This run uses the ASAP7 PDK with modified .lib files. The gates' delay, capacitance and power values were changed, so the results differ from those of the original ASAP7. The other PDK files (.lef, .gds, wire RC) are unchanged.

[config.mk]
export PLATFORM = asap7
export DESIGN_NAME = mem_arbiter
export DESIGN_NICKNAME = d
export VERILOG_FILES = /design/src/rtl/mem_arbiter.sv
export SDC_FILE = /design/constraint.sdc
export NUM_CORES = 1
export LEC_CHECK = 0
export BC_NLDM_LIB_FILES = /design/modified/asap7sc7p5t_AO_RVT_FF_nldm_211120.lib /design/modified/asap7sc7p5t_INVBUF_RVT_FF_nldm_220122.lib /design/modified/asap7sc7p5t_OA_RVT_FF_nldm_211120.lib /design/modified/asap7sc7p5t_SIMPLE_RVT_FF_nldm_211120.lib /design/modified/asap7sc7p5t_SEQ_RVT_FF_nldm_220123.lib
export BUFFER_PORTS_ARGS = -buffer_cell BUFx2_ASAP7_75t_R
export CORE_ASPECT_RATIO = 1.5
export CORE_MARGIN = 1
export CORE_UTILIZATION = 35
export CORNER = BC
export DETAILED_ROUTE_END_ITERATION = 8
export GPL_TIMING_DRIVEN = 1
export SETUP_SLACK_MARGIN = 10.0
export SKIP_LAST_GASP = 1
export SYNTH_ARGS = -nofsm -noshare
export SYNTH_HDL_FRONTEND = slang
export SYNTH_SLANG_ARGS = --single-unit
[constraint.sdc]
# times in ps, capacitances in fF
create_clock -name clk -period 220 [get_ports clk]
set_input_delay 33 -clock clk [delete_from_list [all_inputs] [get_ports clk]]
set_output_delay 33 -clock clk [all_outputs]
set_load 1 [all_outputs]
[src/rtl/mem_arbiter.sv]
// mem_arbiter: two-port round-robin arbiter and sequencer in front of an
// 8-word x 8-bit signed scratch memory with one-cycle registered reads.
//
// Ports
//   clk, clr_n                 clock (rising edge), async active-low reset
//   req_x/we_x/addr_x/wdata_x  port x request (x = a, b), held until ack_x
//   ack_x                      one-cycle completion pulse for port x
//   rdata_x                    port x read data, updated only on its read ack
//   clr_req / clr_done         whole-memory clear request / issue pulse
//   mem_clr, mem_rw,
//   mem_address, mem_data_in   registered memory control lines
//   mem_data_out               memory read data (one cycle after address)
//   busy                       high whenever the sequencer is not IDLE
//
// Optional build macro MEM_ARB_ADDR_CHECK_EN: requests with addr >= DEPTH
// are acknowledged with err_x instead of touching the memory.
module mem_arbiter #(
  parameter int DATA_W = 8,
  parameter int ADDR_W = 4,
  parameter int DEPTH  = 8
) (
  input  logic                     clk,
  input  logic                     clr_n,
  input  logic                     req_a,
  input  logic                     we_a,
  input  logic [ADDR_W-1:0]        addr_a,
  input  logic signed [DATA_W-1:0] wdata_a,
  output logic                     ack_a,
  output logic signed [DATA_W-1:0] rdata_a,
  input  logic                     req_b,
  input  logic                     we_b,
  input  logic [ADDR_W-1:0]        addr_b,
  input  logic signed [DATA_W-1:0] wdata_b,
  output logic                     ack_b,
  output logic signed [DATA_W-1:0] rdata_b,
  input  logic                     clr_req,
  output logic                     clr_done,
  output logic                     mem_clr,
  output logic                     mem_rw,
  output logic [ADDR_W-1:0]        mem_address,
  output logic signed [DATA_W-1:0] mem_data_in,
  input  logic signed [DATA_W-1:0] mem_data_out,
  output logic                     busy
`ifdef MEM_ARB_ADDR_CHECK_EN
  ,
  output logic                     err_a,
  output logic                     err_b
`endif
);

  typedef enum logic [1:0] {IDLE, CLEAR, ISSUE, CAPTURE} state_t;

  state_t                     state;
  logic                       last_b;   // last tie was won by port B
  logic                       sel_b;    // port owning the operation in flight
  logic                       elig_a, elig_b, elig_clr, grant_b, g_we, addr_bad;
  logic [ADDR_W-1:0]          g_addr;
  logic signed [DATA_W-1:0]   g_wdata;

  if (DEPTH < 1 || DEPTH > (1 << ADDR_W)) begin : g_bad_depth
    $error("mem_arbiter: DEPTH must lie in 1..2**ADDR_W");
  end

  // A request seen in its own ack cycle is the one just completed.
  always_comb begin
    elig_a   = req_a & ~ack_a;
    elig_b   = req_b & ~ack_b;
    elig_clr = clr_req & ~clr_done;
    grant_b  = elig_b & (~elig_a | ~last_b);
    g_we     = grant_b ? we_b    : we_a;
    g_addr   = grant_b ? addr_b  : addr_a;
    g_wdata  = grant_b ? wdata_b : wdata_a;
  end

`ifdef MEM_ARB_ADDR_CHECK_EN
  assign addr_bad = ({1'b0, g_addr} >= (ADDR_W+1)'(DEPTH));
`else
  assign addr_bad = 1'b0;
`endif

  assign busy = (state != IDLE);

  always_ff @(posedge clk or negedge clr_n) begin
    if (!clr_n) begin
      state       <= IDLE;
      last_b      <= 1'b1;
      sel_b       <= 1'b0;
      ack_a       <= 1'b0;
      ack_b       <= 1'b0;
      rdata_a     <= '0;
      rdata_b     <= '0;
      clr_done    <= 1'b0;
      mem_clr     <= 1'b0;
      mem_rw      <= 1'b0;
      mem_address <= '0;
      mem_data_in <= '0;
`ifdef MEM_ARB_ADDR_CHECK_EN
      err_a       <= 1'b0;
      err_b       <= 1'b0;
`endif
    end else begin
      ack_a    <= 1'b0;
      ack_b    <= 1'b0;
      clr_done <= 1'b0;
`ifdef MEM_ARB_ADDR_CHECK_EN
      err_a    <= 1'b0;
      err_b    <= 1'b0;
`endif
      case (state)
        IDLE: begin
          if (elig_clr) begin
            mem_clr <= 1'b1;
            state   <= CLEAR;
          end else if (elig_a | elig_b) begin
            if (elig_a & elig_b) last_b <= grant_b;
            sel_b <= grant_b;
            if (addr_bad) begin
              // Rejected address: acknowledge at once, memory untouched.
              if (grant_b) ack_b <= 1'b1;
              else         ack_a <= 1'b1;
`ifdef MEM_ARB_ADDR_CHECK_EN
              err_a <= ~grant_b;
              err_b <= grant_b;
`endif
            end else begin
              mem_rw      <= g_we;
              mem_address <= g_addr;
              mem_data_in <= g_wdata;
              state       <= ISSUE;
            end
          end
        end
        CLEAR: begin
          mem_clr  <= 1'b0;
          clr_done <= 1'b1;
          state    <= IDLE;
        end
        ISSUE: begin
          if (mem_rw) begin
            mem_rw <= 1'b0;
            if (sel_b) ack_b <= 1'b1;
            else       ack_a <= 1'b1;
            state  <= IDLE;
          end else begin
            state <= CAPTURE;
          end
        end
        CAPTURE: begin
          if (sel_b) begin
            rdata_b <= mem_data_out;
            ack_b   <= 1'b1;
          end else begin
            rdata_a <= mem_data_out;
            ack_a   <= 1'b1;
          end
          state <= IDLE;
        end
        default: state <= IDLE;
      endcase
    end
  end

endmodule

[asap7_excerpts/config.mk]
# Excerpt of asap7/config.mk
# A value set with ?= is a default, which the design's own settings replace.
export DONT_USE_CELLS          = *x1p*_ASAP7* *xp*_ASAP7*
export DONT_USE_CELLS          += SDF* ICG*
export MIN_ROUTING_LAYER       ?= M2
export MIN_CLK_ROUTING_LAYER   ?= M4
export MAX_ROUTING_LAYER       ?= M7
[asap7_excerpts/tech.lef]
# Excerpt of asap7/lef/asap7_tech_1x_201209.lef
LAYER M2
  TYPE ROUTING ;
  DIRECTION HORIZONTAL ;
  WIDTH 0.018 ;
  PITCH 0.045 0.036 ;
END M2
LAYER M3
  TYPE ROUTING ;
  DIRECTION VERTICAL ;
  PITCH 0.036 ;
  WIDTH 0.018 ;
END M3
LAYER M4
  TYPE ROUTING ;
  DIRECTION HORIZONTAL ;
  PITCH 0.048 ;
  WIDTH 0.024 ;
END M4
LAYER M5
  TYPE ROUTING ;
  DIRECTION VERTICAL ;
  PITCH 0.048 ;
  WIDTH 0.024 ;
END M5
LAYER M6
  TYPE ROUTING ;
  DIRECTION HORIZONTAL ;
  PITCH 0.064 ;
  WIDTH 0.032 ;
END M6
LAYER M7
  TYPE ROUTING ;
  DIRECTION VERTICAL ;
  PITCH 0.064 ;
  WIDTH 0.032 ;
  TYPE ROUTING ;
  DIRECTION VERTICAL ;
END M7
# Excerpt of asap7/lef/asap7sc7p5t_28_R_1x_220121a.lef
SITE asap7sc7p5t
  CLASS CORE ;
  SIZE 0.054 BY 0.270 ;
END asap7sc7p5t
[asap7_excerpts/setRC.tcl]
# Excerpt of asap7/setRC.tcl
# Resistance in kohm and capacitance in fF, per um of wire. Final timing uses extracted values instead.
set_layer_rc -layer M2 -resistance 4.62311E-02 -capacitance 1.84542E-01
set_layer_rc -layer M3 -resistance 3.63251E-02 -capacitance 1.53955E-01
set_layer_rc -layer M4 -resistance 2.03083E-02 -capacitance 1.89434E-01
set_layer_rc -layer M5 -resistance 1.93005E-02 -capacitance 1.71593E-01
set_layer_rc -layer M6 -resistance 1.18619E-02 -capacitance 1.76146E-01
set_layer_rc -layer M7 -resistance 1.25311E-02 -capacitance 1.47030E-01
set_wire_rc -signal -resistance 3.23151E-02 -capacitance 1.73323E-01
set_wire_rc -clock -resistance 5.13971E-02 -capacitance 1.44549E-01
[asap7_excerpts/modified/cells.lib]
/* modified .lib: these are not the original PDK's values */
/* An excerpt, not the whole library; the values are the modified ones that the flow read. Cells:
   for some kinds of gate, the type with the most total area after synthesis (run 1). It also covers
   part of the worst setup path after layout (run 1). Some of that path's arcs have their delay
   table, with only the index points near the path's slews and loads. The other tables are samples,
   cut to their first index points. All files have the units and conditions of the first. Everything
   else is left out. */
/* /design/modified/asap7sc7p5t_AO_RVT_FF_nldm_211120.lib (modified) */
library (asap7sc7p5t_AO_RVT_FF_nldm_211120) {
  delay_model : table_lookup;
  capacitive_load_unit (1,ff);
  leakage_power_unit : "1pW";
  time_unit : "1ps";
  voltage_unit : "1V";
  nom_voltage : 0.77;
  lu_table_template (delay_template_7x7_x1) {
    variable_1 : input_net_transition;
    variable_2 : total_output_net_capacitance;
  }
  power_lut_template (power_template_7x7_x1) {
    variable_1 : input_transition_time;
    variable_2 : total_output_net_capacitance;
  }
  cell (AO221x1_ASAP7_75t_R) {
    area : 0.1458;
    leakage_power () {
      value : 72.9761;
    }
    pin (Y) {
      direction : output;
      function : "(A1 * A2) + (B1 * B2) + (C)";
      max_capacitance : 46.08;
      timing () {
        related_pin : "A1";
        timing_sense : positive_unate;
        timing_type : combinational;
        cell_rise (delay_template_7x7_x1) {
          index_1 ("5, 10");
          index_2 ("0.72, 1.44");
          values ( \
            "16.1153, 18.1834", \
            "17.1988, 19.2697" \
          );
        }
      }
      internal_power () {
        related_pin : "C";
        when : "(!A1 * !A2 * !B1 * !B2)";
        rise_power (power_template_7x7_x1) {
          index_1 ("5, 10");
          index_2 ("0.72, 1.44");
          values ( \
            "0.139976, 0.145584", \
            "0.13587, 0.141215" \
          );
        }
      }
    }
    pin (A1) {
      direction : input;
      capacitance : 0.48769;
    }
    pin (A2) {
      direction : input;
      capacitance : 0.455897;
    }
    pin (B1) {
      direction : input;
      capacitance : 0.530505;
    }
    pin (B2) {
      direction : input;
      capacitance : 0.499955;
    }
    pin (C) {
      direction : input;
      capacitance : 0.497003;
    }
  }
}
/* /design/modified/asap7sc7p5t_INVBUF_RVT_FF_nldm_220122.lib (modified) */
library (asap7sc7p5t_INVBUF_RVT_FF_nldm_211120) {
  lu_table_template (delay_template_7x7_x1) {
    variable_1 : input_net_transition;
    variable_2 : total_output_net_capacitance;
  }
  cell (BUFx2_ASAP7_75t_R) {
    area : 0.0729;
    pin (Y) {
      direction : output;
      function : "A";
      max_capacitance : 92.16;
      timing () {
        related_pin : "A";
        timing_sense : positive_unate;
        timing_type : combinational;
        cell_rise (delay_template_7x7_x1) {
          index_1 ("20, 40, 80");
          index_2 ("1.44, 2.88");
          values ( \
            "18.3052, 20.7582", \
            "22.2749, 24.8069", \
            "27.3962, 30.0686" \
          );
        }
      }
    }
    pin (A) {
      direction : input;
      capacitance : 0.669369;
    }
  }
  cell (BUFx6f_ASAP7_75t_R) {
    area : 0.1458;
    leakage_power () {
      value : 365.302;
    }
    pin (Y) {
      direction : output;
      function : "A";
      max_capacitance : 184.32;
    }
    pin (A) {
      direction : input;
      capacitance : 1.54647;
    }
  }
  cell (INVx1_ASAP7_75t_R) {
    area : 0.04374;
    leakage_power () {
      value : 42.4011;
    }
    pin (Y) {
      direction : output;
      function : "!A";
      max_capacitance : 46.08;
      timing () {
        related_pin : "A";
        timing_sense : negative_unate;
        timing_type : combinational;
        cell_rise (delay_template_7x7_x1) {
          index_1 ("5, 10, 20");
          index_2 ("0.72, 1.44, 2.88");
          values ( \
            "4.47881, 6.18182, 9.51658", \
            "5.75337, 7.632, 10.9517", \
            "7.55712, 10.0525, 13.9846" \
          );
        }
      }
    }
    pin (A) {
      direction : input;
      capacitance : 0.690553;
    }
  }
}
/* /design/modified/asap7sc7p5t_OA_RVT_FF_nldm_211120.lib (modified) */
library (asap7sc7p5t_OA_RVT_FF_nldm_211120) {
  lu_table_template (delay_template_7x7_x1) {
    variable_1 : input_net_transition;
    variable_2 : total_output_net_capacitance;
  }
  power_lut_template (power_template_7x7_x1) {
    variable_1 : input_transition_time;
    variable_2 : total_output_net_capacitance;
  }
  cell (OA21x2_ASAP7_75t_R) {
    area : 0.10206;
    leakage_power () {
      value : 163.382;
    }
    pin (Y) {
      direction : output;
      function : "(A1 * B) + (A2 * B)";
      max_capacitance : 92.16;
      timing () {
        related_pin : "A1";
        timing_sense : positive_unate;
        timing_type : combinational;
        cell_rise (delay_template_7x7_x1) {
          index_1 ("5, 10, 20");
          index_2 ("1.44, 2.88, 5.76");
          values ( \
            "15.1489, 17.6, 21.7984", \
            "16.5644, 19.0161, 23.2113", \
            "19.2783, 21.7047, 25.8914" \
          );
        }
      }
      internal_power () {
        related_pin : "B";
        when : "(!A1 * A2)";
        rise_power (power_template_7x7_x1) {
          index_1 ("5, 10");
          index_2 ("1.44, 2.88, 5.76");
          values ( \
            "0.205623, 0.215139, 0.225743", \
            "0.200036, 0.20892, 0.220087" \
          );
        }
      }
    }
    pin (A1) {
      direction : input;
      capacitance : 0.618357;
    }
    pin (A2) {
      direction : input;
      capacitance : 0.64849;
    }
    pin (B) {
      direction : input;
      capacitance : 0.636321;
    }
  }
}
/* /design/modified/asap7sc7p5t_SIMPLE_RVT_FF_nldm_211120.lib (modified) */
library (asap7sc7p5t_SIMPLE_RVT_FF_nldm_250407) {
  lu_table_template (delay_template_7x7) {
    variable_1 : input_net_transition;
    variable_2 : total_output_net_capacitance;
  }
  cell (AND3x1_ASAP7_75t_R) {
    area : 0.08748;
    cell_leakage_power : 81.2477;
    leakage_power () {
      value : 81.2477;
    }
    pin (Y) {
      direction : output;
      function : "(A * B * C)";
      max_capacitance : 46.08;
      timing () {
        related_pin : "A";
        timing_sense : positive_unate;
        timing_type : combinational;
        cell_rise (delay_template_7x7) {
          index_1 ("5, 10");
          index_2 ("0.72, 1.44");
          values ( \
            "19.8827, 23.1141", \
            "21.4677, 24.6812" \
          );
        }
      }
    }
    pin (A) {
      direction : input;
      capacitance : 0.757854;
    }
    pin (B) {
      direction : input;
      capacitance : 0.710439;
    }
    pin (C) {
      direction : input;
      capacitance : 0.748684;
    }
  }
  cell (NAND2x1_ASAP7_75t_R) {
    area : 0.08748;
    cell_leakage_power : 97.1203;
    leakage_power () {
      value : 97.1203;
    }
    pin (Y) {
      direction : output;
      function : "(!A) + (!B)";
      max_capacitance : 46.08;
    }
    pin (A) {
      direction : input;
      capacitance : 1.12214;
    }
    pin (B) {
      direction : input;
      capacitance : 1.12377;
    }
  }
  cell (NAND2x2_ASAP7_75t_R) {
    area : 0.1458;
    pin (Y) {
      direction : output;
      function : "(!A) + (!B)";
      max_capacitance : 92.16;
      timing () {
        related_pin : "B";
        timing_sense : negative_unate;
        timing_type : combinational;
        cell_rise (delay_template_7x7) {
          index_1 ("40, 80, 160");
          index_2 ("1.44, 2.88");
          values ( \
            "12.7972, 16.2478", \
            "17.4862, 22.0384", \
            "24.7365, 30.6165" \
          );
        }
      }
    }
    pin (A) {
      direction : input;
      capacitance : 2.18305;
    }
    pin (B) {
      direction : input;
      capacitance : 2.31063;
    }
  }
  cell (NOR2x1_ASAP7_75t_R) {
    area : 0.08748;
    cell_leakage_power : 52.2951;
    leakage_power () {
      value : 52.2951;
    }
    pin (Y) {
      direction : output;
      function : "(!A * !B)";
      max_capacitance : 46.08;
      timing () {
        related_pin : "A";
        timing_sense : negative_unate;
        timing_type : combinational;
        cell_rise (delay_template_7x7) {
          index_1 ("5, 10");
          index_2 ("0.72, 1.44, 2.88");
          values ( \
            "7.00172, 8.95111, 12.7639", \
            "8.25938, 10.271, 14.1028" \
          );
        }
      }
    }
    pin (A) {
      direction : input;
      capacitance : 1.43806;
    }
    pin (B) {
      direction : input;
      capacitance : 1.45753;
    }
  }
  cell (OR2x2_ASAP7_75t_R) {
    area : 0.08748;
    cell_leakage_power : 131.363;
    leakage_power () {
      value : 131.363;
    }
    pin (Y) {
      direction : output;
      function : "(A) + (B)";
      max_capacitance : 92.16;
      timing () {
        related_pin : "A";
        timing_sense : positive_unate;
        timing_type : combinational;
        cell_rise (delay_template_7x7) {
          index_1 ("5, 10");
          index_2 ("1.44, 2.88, 5.76");
          values ( \
            "14.7122, 17.1382, 21.4148", \
            "16.3197, 18.7394, 23.024" \
          );
        }
      }
    }
    pin (A) {
      direction : input;
      capacitance : 0.688943;
    }
    pin (B) {
      direction : input;
      capacitance : 0.68645;
    }
  }
  cell (TIEHIx1_ASAP7_75t_R) {
    area : 0.04374;
    cell_leakage_power : 0.890791;
    leakage_power () {
      value : 0.890791;
    }
    pin (H) {
      direction : output;
      function : "1";
    }
  }
  cell (XNOR2x2_ASAP7_75t_R) {
    area : 0.16038;
    cell_leakage_power : 103.425;
    leakage_power () {
      value : 103.425;
    }
    pin (Y) {
      direction : output;
      function : "(A * B) + (!A * !B)";
      max_capacitance : 92.16;
      timing () {
        related_pin : "A";
        timing_sense : non_unate;
        timing_type : combinational;
        cell_rise (delay_template_7x7) {
          index_1 ("5, 10");
          index_2 ("1.44, 2.88");
          values ( \
            "26.5412, 29.4435", \
            "28.0201, 30.9293" \
          );
        }
      }
    }
    pin (A) {
      direction : input;
      capacitance : 1.42856;
    }
    pin (B) {
      direction : input;
      capacitance : 1.33893;
    }
  }
}
/* /design/modified/asap7sc7p5t_SEQ_RVT_FF_nldm_220123.lib (modified) */
library (asap7sc7p5t_SEQ_RVT_FF_nldm_220123) {
  lu_table_template (delay_template_7x7) {
    variable_1 : input_net_transition;
    variable_2 : total_output_net_capacitance;
  }
  power_lut_template (passive_power_template_7x1) {
    variable_1 : input_transition_time;
  }
  cell (DFFASRHQNx1_ASAP7_75t_R) {
    area : 0.37908;
    leakage_power () {
      value : 196.391;
    }
    pin (QN) {
      direction : output;
      function : "IQN";
      max_capacitance : 46.08;
      timing () {
        related_pin : "CLK";
        timing_sense : non_unate;
        timing_type : rising_edge;
        cell_fall (delay_template_7x7) {
          index_1 ("10, 20, 40, 80");
          index_2 ("5.76, 11.52, 23.04");
          values ( \
            "63.1381, 80.0715, 110.274", \
            "66.1957, 83.1261, 113.323", \
            "70.7142, 87.655, 117.889", \
            "76.7173, 93.6761, 123.928" \
          );
        }
      }
    }
    pin (CLK) {
      direction : input;
      capacitance : 0.623908;
      internal_power () {
        when : "(!D * !RESETN * !SETN * !QN)";
        rise_power (passive_power_template_7x1) {
          index_1 ("5, 10, 20");
          values ( \
            "0.44823, 0.441744, 0.435462" \
          );
        }
      }
    }
    pin (D) {
      direction : input;
      capacitance : 0.773052;
    }
    pin (RESETN) {
      direction : input;
      capacitance : 0.995607;
    }
    pin (SETN) {
      direction : input;
      capacitance : 1.44393;
    }
    ff (IQN,IQNN) {
      clear : "!SETN";
      clocked_on : "CLK";
      next_state : "!D";
      preset : "!RESETN";
    }
  }
}
# results with the modified .lib
== The excerpt's cells in the synthesized netlist (run 1) ==
Instances and area
  DFFASRHQNx1: number 37, area of all instances 14.026 um2
  OA21x2: number 20, area of all instances 2.041 um2
  AO221x1: number 13, area of all instances 1.895 um2
  INVx1: number 33, area of all instances 1.443 um2
  AND3x1: number 14, area of all instances 1.225 um2
  NAND2x1: number 11, area of all instances 0.962 um2
  NOR2x1: number 8, area of all instances 0.700 um2
  BUFx6f: number 4, area of all instances 0.583 um2
  BUFx2: number 5, area of all instances 0.364 um2
  XNOR2x2: number 1, area of all instances 0.160 um2
  NAND2x2: number 1, area of all instances 0.146 um2
  OR2x2: number 1, area of all instances 0.087 um2
  TIEHIx1: number 1, area of all instances 0.044 um2
  types not in the excerpt (19): number 34, area of all instances 3.732 um2
  total: number 183, area of all instances 27.410 um2

== Cell delays on the worst setup path of the routed design (run 1) ==
Loads are pin plus wire capacitance. Wire resistance can move a delay away from a plain table lookup.
Launch
  kind: register to output
  clock arrival at the launching flip-flop: 43.8 ps
Arc by arc
  DFFASRHQNx1: timing arc CLK to QN, edges rise to fall, wire delay to the input 0.0 ps, input slew 32.4 ps, fanout 9, load capacitance 9.58 fF, cell delay 78.8 ps
  NAND2x2: timing arc B to Y, edges fall to rise, wire delay to the input 3.1 ps, input slew 69.3 ps, fanout 3, load capacitance 2.43 fF, cell delay 19.1 ps
  BUFx2: timing arc A to Y, edges rise to rise, wire delay to the input 0.2 ps, input slew 21.5 ps, fanout 1, load capacitance 1.31 fF, cell delay 18.3 ps
At the end point
  data arrival time: 163.4 ps
  required time: 187.0 ps
  slack: 23.6 ps

# results with the modified .lib
==> flow_summary_export.csv, run 1 <==
group,metric,value,unit
status,status,"finished clean",
placement,dpl_cell_area,35.6,um^2
yosys,ys_types,32,
critical_path,crit_chain,"NAND2x2 > BUFx2",
layout,fin_area,37.7,um^2
layout,drive_gt1_frac,0.446,
route,highest_layer,"M5",
timing,finalCritPeriodShare,0.893,
timing,rsz0062_at_grt,"no",
power_and_ir_drop,p_per_area,41600,mW/mm^2
yosys,yosysTopAreaCellShare,0.512,
critical_path,cp-start-kind,"register",
die,chipWidth,9.23,um
die,rows,39,
cts,cts_max_level,2,
placement,port_buffers,72,
route,dr_wl_m4,61,um
power_and_ir_drop,clkPwrFrac,0.137,
timing,worst_slack,23.6,ps
die,dieArea,118,um^2
critical_path,slowest_delay,79,ps
power_and_ir_drop,p_leak,20.8,nW
route,m2_length,222,um
critical_path,worstSetupPathType,"register to primary output",
cts,cts_tree,"done",
timing,hold_ws,8.31,ps
route,vias,2121,
route,routed_wl,590,um
yosys,synth_largest_area_cell,"DFFASRHQNx1",
power_and_ir_drop,power_frac_seq,0.430,
yosys,ys_seq_area_frac,0.512,
global_routing,grt_max_degree,17,
placement,dp_hpwl,445,um
critical_path,crit_fanout,9,
timing,drv_slew,0,
route,firstDrtPassIters,3,
timing,post-route-min-period,196,ps
run,cap_violations,0,
layout,antennaDiodeCount,0,
min_path,min_from,"we_a",
yosys,ys_seq_elements,37,
power_and_ir_drop,p_int,1.06,mW
cts,clk_pin_slew,32,ps
layout,syn_to_final_growth,37.7,%
die,die_h,12.8,um
cts,cts_root_buffer,"BUFx2",
die,io_pins,73,
timing,final-setup-viol-count,0,
power_and_ir_drop,peakVddDrop,7.53,mV
global_routing,grt-ovfl-total,0,
yosys,syn_area,27.4,um^2
die,start_util,0.362,
power_and_ir_drop,switching_share,0.323,
cts,cts_buffer_depth,2,
global_routing,grt_pass1_vias,1996,
global_routing,grt_use_total,0.0631,
yosys,synth.avg_cell_area,0.150,um^2
yosys,synth_area_leaders,"DFFASRHQNx1, OA21x2, AO221x1, INVx1, AND3x1",
critical_path,crit_arrival,163,ps
critical_path,startpoint,"state[0]",
timing,relSlewSlack,0.759,
critical_path,crit_slowest_cell,"DFFASRHQNx1",
timing,tightest_slew,77.2,ps
route,ant_nets,0,
critical_path,end_kind,"primary output",
cts,cts_sinks,37,
route,drc,0,
placement,pre_cts_ws,33.3,ps
global_routing,grt_pass1_wl,959,um
layout,num-nets-final,345,
cts,insertion_delay,45,ps
placement,gp_congestion,0.545,
die,core_area,75.6,um^2
critical_path,worstReg2RegStart,"state[0]",
route,wl_m3,280,um
yosys,syn_inst,183,
route,wl_per_cell,1.53,um
timing,tns,0,ps
power_and_ir_drop,netSwitchingPower,0.506,mW
route,routed_via_density,5.51,
power_and_ir_drop,p_comb_frac,0.433,
timing,hold_viol_final,0,
timing,fin_skew,4.50,ps
route,drt_iter0_drc,59,
critical_path,cp.required,187,ps
placement,dp.cells,363,
layout,stdcell_count,385,
timing,fmaxAchievable,5090,MHz
yosys,yosysWarnings,1,
cts,cts_buffers,5,
min_path,hp-class,"input port to register",
==> logic make-up (layout without fill, tap and decap cells) <==
family          count (synthesis)  count (layout)  share of synthesized area
other cells                     1              37                    0.00160
flops                          37              37                      0.512
compound gates                 52              52                      0.220
xor+xnor                        1               1                    0.00585
buf+inv                        47             135                      0.111
simple gates                   45              45                      0.150
==> layer usage <==
metal | track usage | vias up
M2 | 0.136 | 1143
M1 | - | 814
M3 | 0.122 | 130
M7 | 0 | -
M4 | 0.0308 | 34
M5 | 0.0228 | 0
M6 | 0 | 0
==> per-stage QoR <==
step                utilization  power (mW)
detailed placement        0.471        1.35
floorplan                     -        1.18
finish                    0.499        1.57
CTS                       0.496        1.57
global placement          0.471        1.35
global route              0.499        1.63
==> critical path: cells and delay by family, from the launching register on <==
family                 cells  cell delay, ps
DFF                        1              79
and+or+nand+nor            1              19
buffers and inverters      1              18
==> synthesized netlist by cell type (all sizes together) <==
library cell and n:
OA21 20, NOR2 8, OA22 1, OR3 1, BUF 12, OAI22 1
NAND2 12, AOI22 1, OR2 1, OA211 2, AOI221 1, XNOR2 1
TIEHI 1, NOR3 1, OAI21 1, AND2 6, DFFASRHQN 37, AND3 15
AOI21 1, AO221 13, AO21 11, INV 35, AND5 1
==> final cells by class <==
class	count	area (um^2)
fill	411	37.9
sequential	37	14.0
multi-input combinational	98	10.3
timing repair buffer	92	6.88
tap	78	2.27
inverter	35	1.62
tie	37	1.62
clock buffer	7	0.919
clock inverter	1	0.0875
==> cell usage in the layout (no fill, tap or decap), drive strengths merged, types with 2 or more instances in the layout <==
cell        n
AND2        6
AND3       15
AO21       11
AO221      13
BUF        99
DFFASRHQN  37
INV        36
NAND2      12
NOR2        8
OA21       20
OA211       2
TIEHI      37
==> what timing repair did <==
action	4_1_cts	5_1_grt
setup endpoints to repair	0	1
hold buffers	12	0
setup buffers	0	2
resized for setup	0	0
hold endpoints to repair	29	0
==> sequential cells by signal (all words and copies together) (netlist names) <==
name         flops
rdata_a          8
mem_rw           1
clr_done         1
ack_a            1
ack_b            1
rdata_b          8
mem_address      4
last_b           1
mem_data_in      8
mem_clr          1
sel_b            1
state            2
==> power by group through the flow <==
stage                     registers [mW]  clock network, mW  logic, mW
final                              0.674              0.214      0.680
after global routing               0.683              0.227      0.716
after CTS                          0.686              0.218      0.662
after detailed placement           0.697                  0      0.655
after global placement             0.697                  0      0.652
after floorplan                    0.670                  0      0.514
==> worst paths after layout <==
path	slack [ps]	end	cells past startpoint
setup / recovery	24	busy	2
hold / removal	8	mem_rw	4
setup reg to reg	31	rdata_a[5]	3
hold reg to reg	49	ack_b	1
max in group asynchronous	156	sel_b	4
min in group asynchronous	12	mem_address[3]	3
No activity file was read; power rests on OpenSTA's default activity.
==> inputs of run 2 (changes only) <==
ABC_AREA = 1   (was not set)
CORE_ASPECT_RATIO = 0.75   (was 1.5)
# results with the modified .lib
==> flow_summary_export.csv, run 2 <==
group,metric,value,unit
timing,tightest_slew,99.2,ps
yosys,synth-main-ff-cell,"DFFASRHQNx1",
die,start_util,0.365,
power_and_ir_drop,p_per_area,40100,mW/mm^2
critical_path,cp-start-kind,"register",
yosys,yosysWarnings,1,
timing,relSlewSlack,0.690,
layout,drive_gt1_frac,0.393,
yosys,ys_types,22,
timing,post-route-min-period,197,ps
layout,antennaDiodeCount,0,
timing,final-setup-viol-count,0,
critical_path,worstSetupPathType,"register to register",
timing,fmaxAchievable,5090,MHz
power_and_ir_drop,clkPwrFrac,0.092,
die,die_h,9.85,um
status,status,"finished clean",
cts,cts_tree,"done",
timing,drv_slew,0,
cts,cts-resized-gates,0,
yosys,synth_commonest_cells,"INVx1, DFFASRHQNx1, AOI21x1, NAND2x1, NOR2x1",
min_path,hold_depth,2,
min_path,hold_path_end,"state[0]",
timing,fin_skew,3.95,ps
die,chipWidth,12.5,um
power_and_ir_drop,p_comb_frac,0.480,
placement,pre_cts_ws,38.6,ps
critical_path,crit_chain,"NAND2x1 > INVx1 > AOI211x1 > BUFx3 > NOR2x1 > AOI21x1 > BUFx2",
cts,cts_root_buffer,"BUFx2",
yosys,synth_area_leaders,"DFFASRHQNx1, AOI21x1, NAND2x1, INVx1, NOR2x1",
die,io_pins,73,
cts,insertion_delay,45,ps
die,core_area,78.8,um^2
die,dieArea,123,um^2
route,routed_via_density,5.30,
route,wl_per_cell,1.44,um
timing,rsz0062_at_grt,"no",
yosys,syn_area,28.8,um^2
critical_path,worstReg2RegStart,"clr_done",
timing,tns,0,ps
yosys,yosysTopAreaCellShare,0.487,
critical_path,r2r_end,"mem_data_in[3]",
power_and_ir_drop,p_int,0.997,mW
route,vias,2147,
placement,dp_hpwl,451,um
layout,final_cell_mix,"BUFx2, INVx1, DFFASRHQNx1, TIEHIx1",
global_routing,grt_pass1_vias,2225,
cts,cts_buffers,5,
placement,port_buffers,72,
power_and_ir_drop,peakVddDrop,11.6,mV
power_and_ir_drop,power_frac_seq,0.428,
yosys,ys_seq_area_frac,0.487,
critical_path,cp.required,252,ps
run,cap_violations,0,
critical_path,crit_arrival,228,ps
yosys,synth.most_common_cell,"INVx1",
global_routing,grt_pass1_wl,990,um
layout,syn_to_final_growth,38.1,%
global_routing,grt-ovfl-total,0,
layout,largestRegisters,"mem_data_in: 8 flops, rdata_a: 8 flops, rdata_b: 8 flops",
route,ant_nets,0,
power_and_ir_drop,p_leak,22.0,nW
cts,cts_buffer_depth,2,
yosys,syn_inst,203,
critical_path,slowest_delay,67,ps
cts,cts_sinks,37,
critical_path,worst-r2r-cell-count,7,
yosys,ys_seq_elements,37,
route,drc,0,
yosys,synth_largest_area_cell,"DFFASRHQNx1",
cts,clk_pin_slew,34,ps
route,routed_wl,583,um
critical_path,crit_slowest_cell,"DFFASRHQNx1",
global_routing,grt_max_degree,23,
timing,worst_slack,23.4,ps
yosys,synth.avg_cell_area,0.142,um^2
critical_path,end_kind,"register",
min_path,hp-class,"input port to register",
layout,fillCellCount,463,
route,firstDrtPassIters,2,
power_and_ir_drop,netSwitchingPower,0.597,mW
critical_path,crit_fanout,14,
min_path,min_from,"clr_req",
yosys,async_flop_share,1.00,
placement,gp_congestion,0.525,
layout,layout_commonest_cell,"BUFx2",
global_routing,grt_use_total,0.0622,
critical_path,r2r_setup_slack,23,ps
cts,cts_max_level,2,
power_and_ir_drop,switching_share,0.375,
timing,hold_viol_final,0,
layout,num-nets-final,387,
die,rows,28,
route,drt_iter0_drc,32,
timing,finalCritPeriodShare,0.894,
[run 2: changes by cell type in the layout (fill, tap and decap cells not counted), sizes merged, moves of 11 or more]
cell,before,now
AO221,13,0
INV,36,48
AND3,15,1
NAND2,12,35
AOI21,1,31
OA21,20,9
BUF,99,115
[run 2: cell families (layout without fill, tap and decap cells)]
kind of cell           after synthesis  after routing  synth area share
buffers and inverters               53            163             0.104
and+or+nand+nor                     55             55             0.178
other                                1             37           0.00152
DFF                                 37             37             0.487
AOI/OAI and AO/OA                   57             57             0.229
[run 2: worst max path at each step]
stage,from,slack (ps),to
finish,clr_done,23,mem_data_in[3]
floorplan,state[1],44,rdata_b[5]
CTS,ack_a,25,mem_data_in[0]
detailed placement,state[1],39,rdata_b[5]
global placement,state[1],42,rdata_b[6]
global route,clr_done,15,mem_address[0]
[run 2: cell type report]
type	count	area (um^2)	share of cell area
Clock inverter	3	0.248	0.00623
Clock buffer	5	0.365	0.00917
Timing Repair Buffer	110	8.15	0.205
Multi-Input combinational cell	112	11.7	0.295
Tap cell	56	1.63	0.0411
Tie cell	37	1.62	0.0407
Inverter	45	2.00	0.0502
Sequential cell	37	14.0	0.353
[run 2: per-layer routing]
metal  GRT usage  vias to the layer above  routed length [um]
M5        0.0314                        0                  41
M3         0.108                      105                 254
M2         0.143                     1124                 236
M4        0.0272                       45                  50
M6             0                        0                   0
M7             0                        -                   0
M1             -                      873                   -
[run 2: timing repair]
item                       4_1_cts  5_1_grt
hold buffers                    33        0
setup endpoints to repair        0        0
hold endpoints to repair        48        0
setup buffers                    0        0
[run 2: metrics by stage]
stage          cell area (um^2)  power (mW)   util  hold WS (ps)  instances
2_1_floorplan              30.4        1.19      -          4.89        239
3_3_place_gp               36.7        1.39  0.466          41.1        364
3_5_place_dp               36.7        1.39  0.466          41.4        364
4_1_cts                    39.8        1.60  0.505          1.44        405
5_1_grt                    39.8        1.66  0.505         0.339        405
6_report                   39.8        1.59  0.505          3.06        405
[run 2: worst max-delay path: cells and delay by family (launching register included)]
family          cells  cell delay, ps
buf+inv             3              56
compound gates      2              18
simple gates        2              36
flops               1              67
[run 2: power groups by stage]
stage	sequential [mW]	clock, mW	combinational [mW]
after detailed placement	0.695	0	0.698
after CTS	0.684	0.149	0.772
final	0.683	0.147	0.765
after global placement	0.693	0	0.693
after floorplan	0.685	0	0.510
after global routing	0.691	0.156	0.810
==> inputs of run 3 (changes only) <==
CTS_BUF_LIST = BUFx16f_ASAP7_75t_R   (was not set)
# results with the modified .lib
==> flow_summary_export.csv, run 3 (same netlist as run 2, synthesis figures left out) <==
group,metric,value,unit
route,vias,1998,
layout,layout_commonest_cell,"BUFx2",
critical_path,cp.depth,5,
die,chipWidth,12.5,um
cts,cts-resized-gates,0,
critical_path,cp-start-kind,"register",
cts,clk_pin_slew,10,ps
die,dieArea,123,um^2
cts,cts_buffer_depth,2,
power_and_ir_drop,p_per_area,45000,mW/mm^2
timing,fin_skew,2.37,ps
timing,tns,0,ps
critical_path,cp_num_buf_inv,2,
route,dr_wl_m4,57,um
run,cap_violations,0,
placement,port_buffers,72,
critical_path,end_kind,"register",
timing,fmaxAchievable,5410,MHz
global_routing,grt-ovfl-total,0,
timing,rsz0062_at_grt,"no",
placement,dp_hpwl,451,um
global_routing,grt_use_total,0.0606,
cts,cts_tree,"done",
die,core_area,78.8,um^2
route,wl_per_cell,1.54,um
route,wl_m3,251,um
critical_path,r2r_end,"rdata_b[5]",
timing,tightest_slew,100,ps
route,routed_via_density,5.37,
critical_path,critPathTopFamily,"flip-flops",
cts,hold_buffers,0,
layout,antennaDiodeCount,0,
critical_path,crit_arrival,204,ps
global_routing,grt_pass1_vias,2088,
timing,final-setup-viol-count,0,
cts,cts_max_level,2,
power_and_ir_drop,peakVddDrop,12.3,mV
layout,num-nets-final,354,
die,io_pins,73,
critical_path,slowest_delay,61,ps
critical_path,crit_chain,"INVx1 > AND3x1 > BUFx3 > NAND2x1 > OAI21x1",
route,drt_iter0_drc,49,
layout,largestRegisters,"mem_data_in: 8 flops, rdata_a: 8 flops, rdata_b: 8 flops",
status,status,"finished clean",
critical_path,worstReg2RegStart,"state[1]",
critical_path,r2r_setup_slack,35,ps
timing,drv_slew,0,
timing,post-route-min-period,185,ps
cts,post_cts.repair.setup_buffers,0,
timing,relSlewSlack,0.688,
timing,hold_viol_final,0,
layout,final_cell_mix,"BUFx2, INVx1, DFFASRHQNx1, TIEHIx1",
critical_path,crit_slowest_cell,"DFFASRHQNx1",
global_routing,grt_pass1_wl,954,um
die,start_util,0.365,
global_routing,grt_max_degree,23,
cts,cts_sinks,37,
cts,cts_buffers,5,
cts,cts_root_buffer,"BUFx16f",
power_and_ir_drop,p_leak,21.9,nW
route,firstDrtPassIters,2,
critical_path,worst-r2r-cell-count,5,
route,m2_length,227,um
critical_path,worstSetupPathType,"register to register",
min_path,hp-class,"input port to async pin",
cts,insertion_delay,35,ps
critical_path,cp.required,239,ps
die,rows,28,
timing,finalCritPeriodShare,0.841,
route,ant_nets,0,
route,routed_wl,573,um
layout,syn_to_final_growth,34.1,%
layout,drive_gt1_frac,0.329,
die,die_h,9.85,um
placement,gp_congestion,0.525,
layout,utilization,0.490,
route,drc,0,
critical_path,crit_fanout,16,
-- run 3: power breakdown --
part / leakage [nW] / switching (mW) / internal, mW
clock: 2.52 / 0.132 / 0.223
combinational: 14.9 / 0.380 / 0.313
sequential: 4.51 / 0.0936 / 0.595
total: 21.9 / 0.605 / 1.13
-- run 3: how the worst max path moves through the flow --
| stage | endpoint | from | slack [ps] |
|---|---|---|---|
| floorplan | rdata_b[5] | state[1] | 44 |
| global placement | rdata_b[6] | state[1] | 42 |
| detailed placement | rdata_b[5] | state[1] | 39 |
| CTS | rdata_b[5] | state[1] | 37 |
| global route | rdata_b[6] | state[1] | 30 |
| finish | rdata_b[5] | state[1] | 35 |
-- run 3: worst register-to-register path: stages, from the launching register on --
cell and delay [ps]:
DFFASRHQNx1 61, INVx1 25, AND3x1 28, BUFx3 31
NAND2x1 18, OAI21x1 7
-- run 3: cell type report --
cell class	instances	area, um^2
Timing Repair Buffer	77	5.74
Clock buffer	5	1.60
Fill cell	455	40.2
Inverter	45	2.00
Tap cell	56	1.63
Multi-Input combinational cell	112	11.7
Clock inverter	3	0.248
Tie cell	37	1.62
Sequential cell	37	14.0
-- run 3: metal layers --
layer,track usage,share of wire,vias to the layer above
M4,0.0305,0.099,42
M2,0.138,0.40,1047
M7,0,0,-
M6,0,0,0
M5,0.0297,0.061,0
M3,0.103,0.44,102
M1,-,-,807
-- run 3: through the flow --
step                power [mW]  setup WS, ps  instances  cell area, um^2  hold slack, ps
floorplan                 1.19          44.2        239             30.4            4.89
global placement          1.39          41.8        364             36.7            41.1
detailed placement        1.39          38.6        364             36.7            41.4
CTS                       1.75          36.6        372             38.6            8.26
global route              1.80          30.4        372             38.6            7.72
finish                    1.74          35.1        372             38.6            8.90
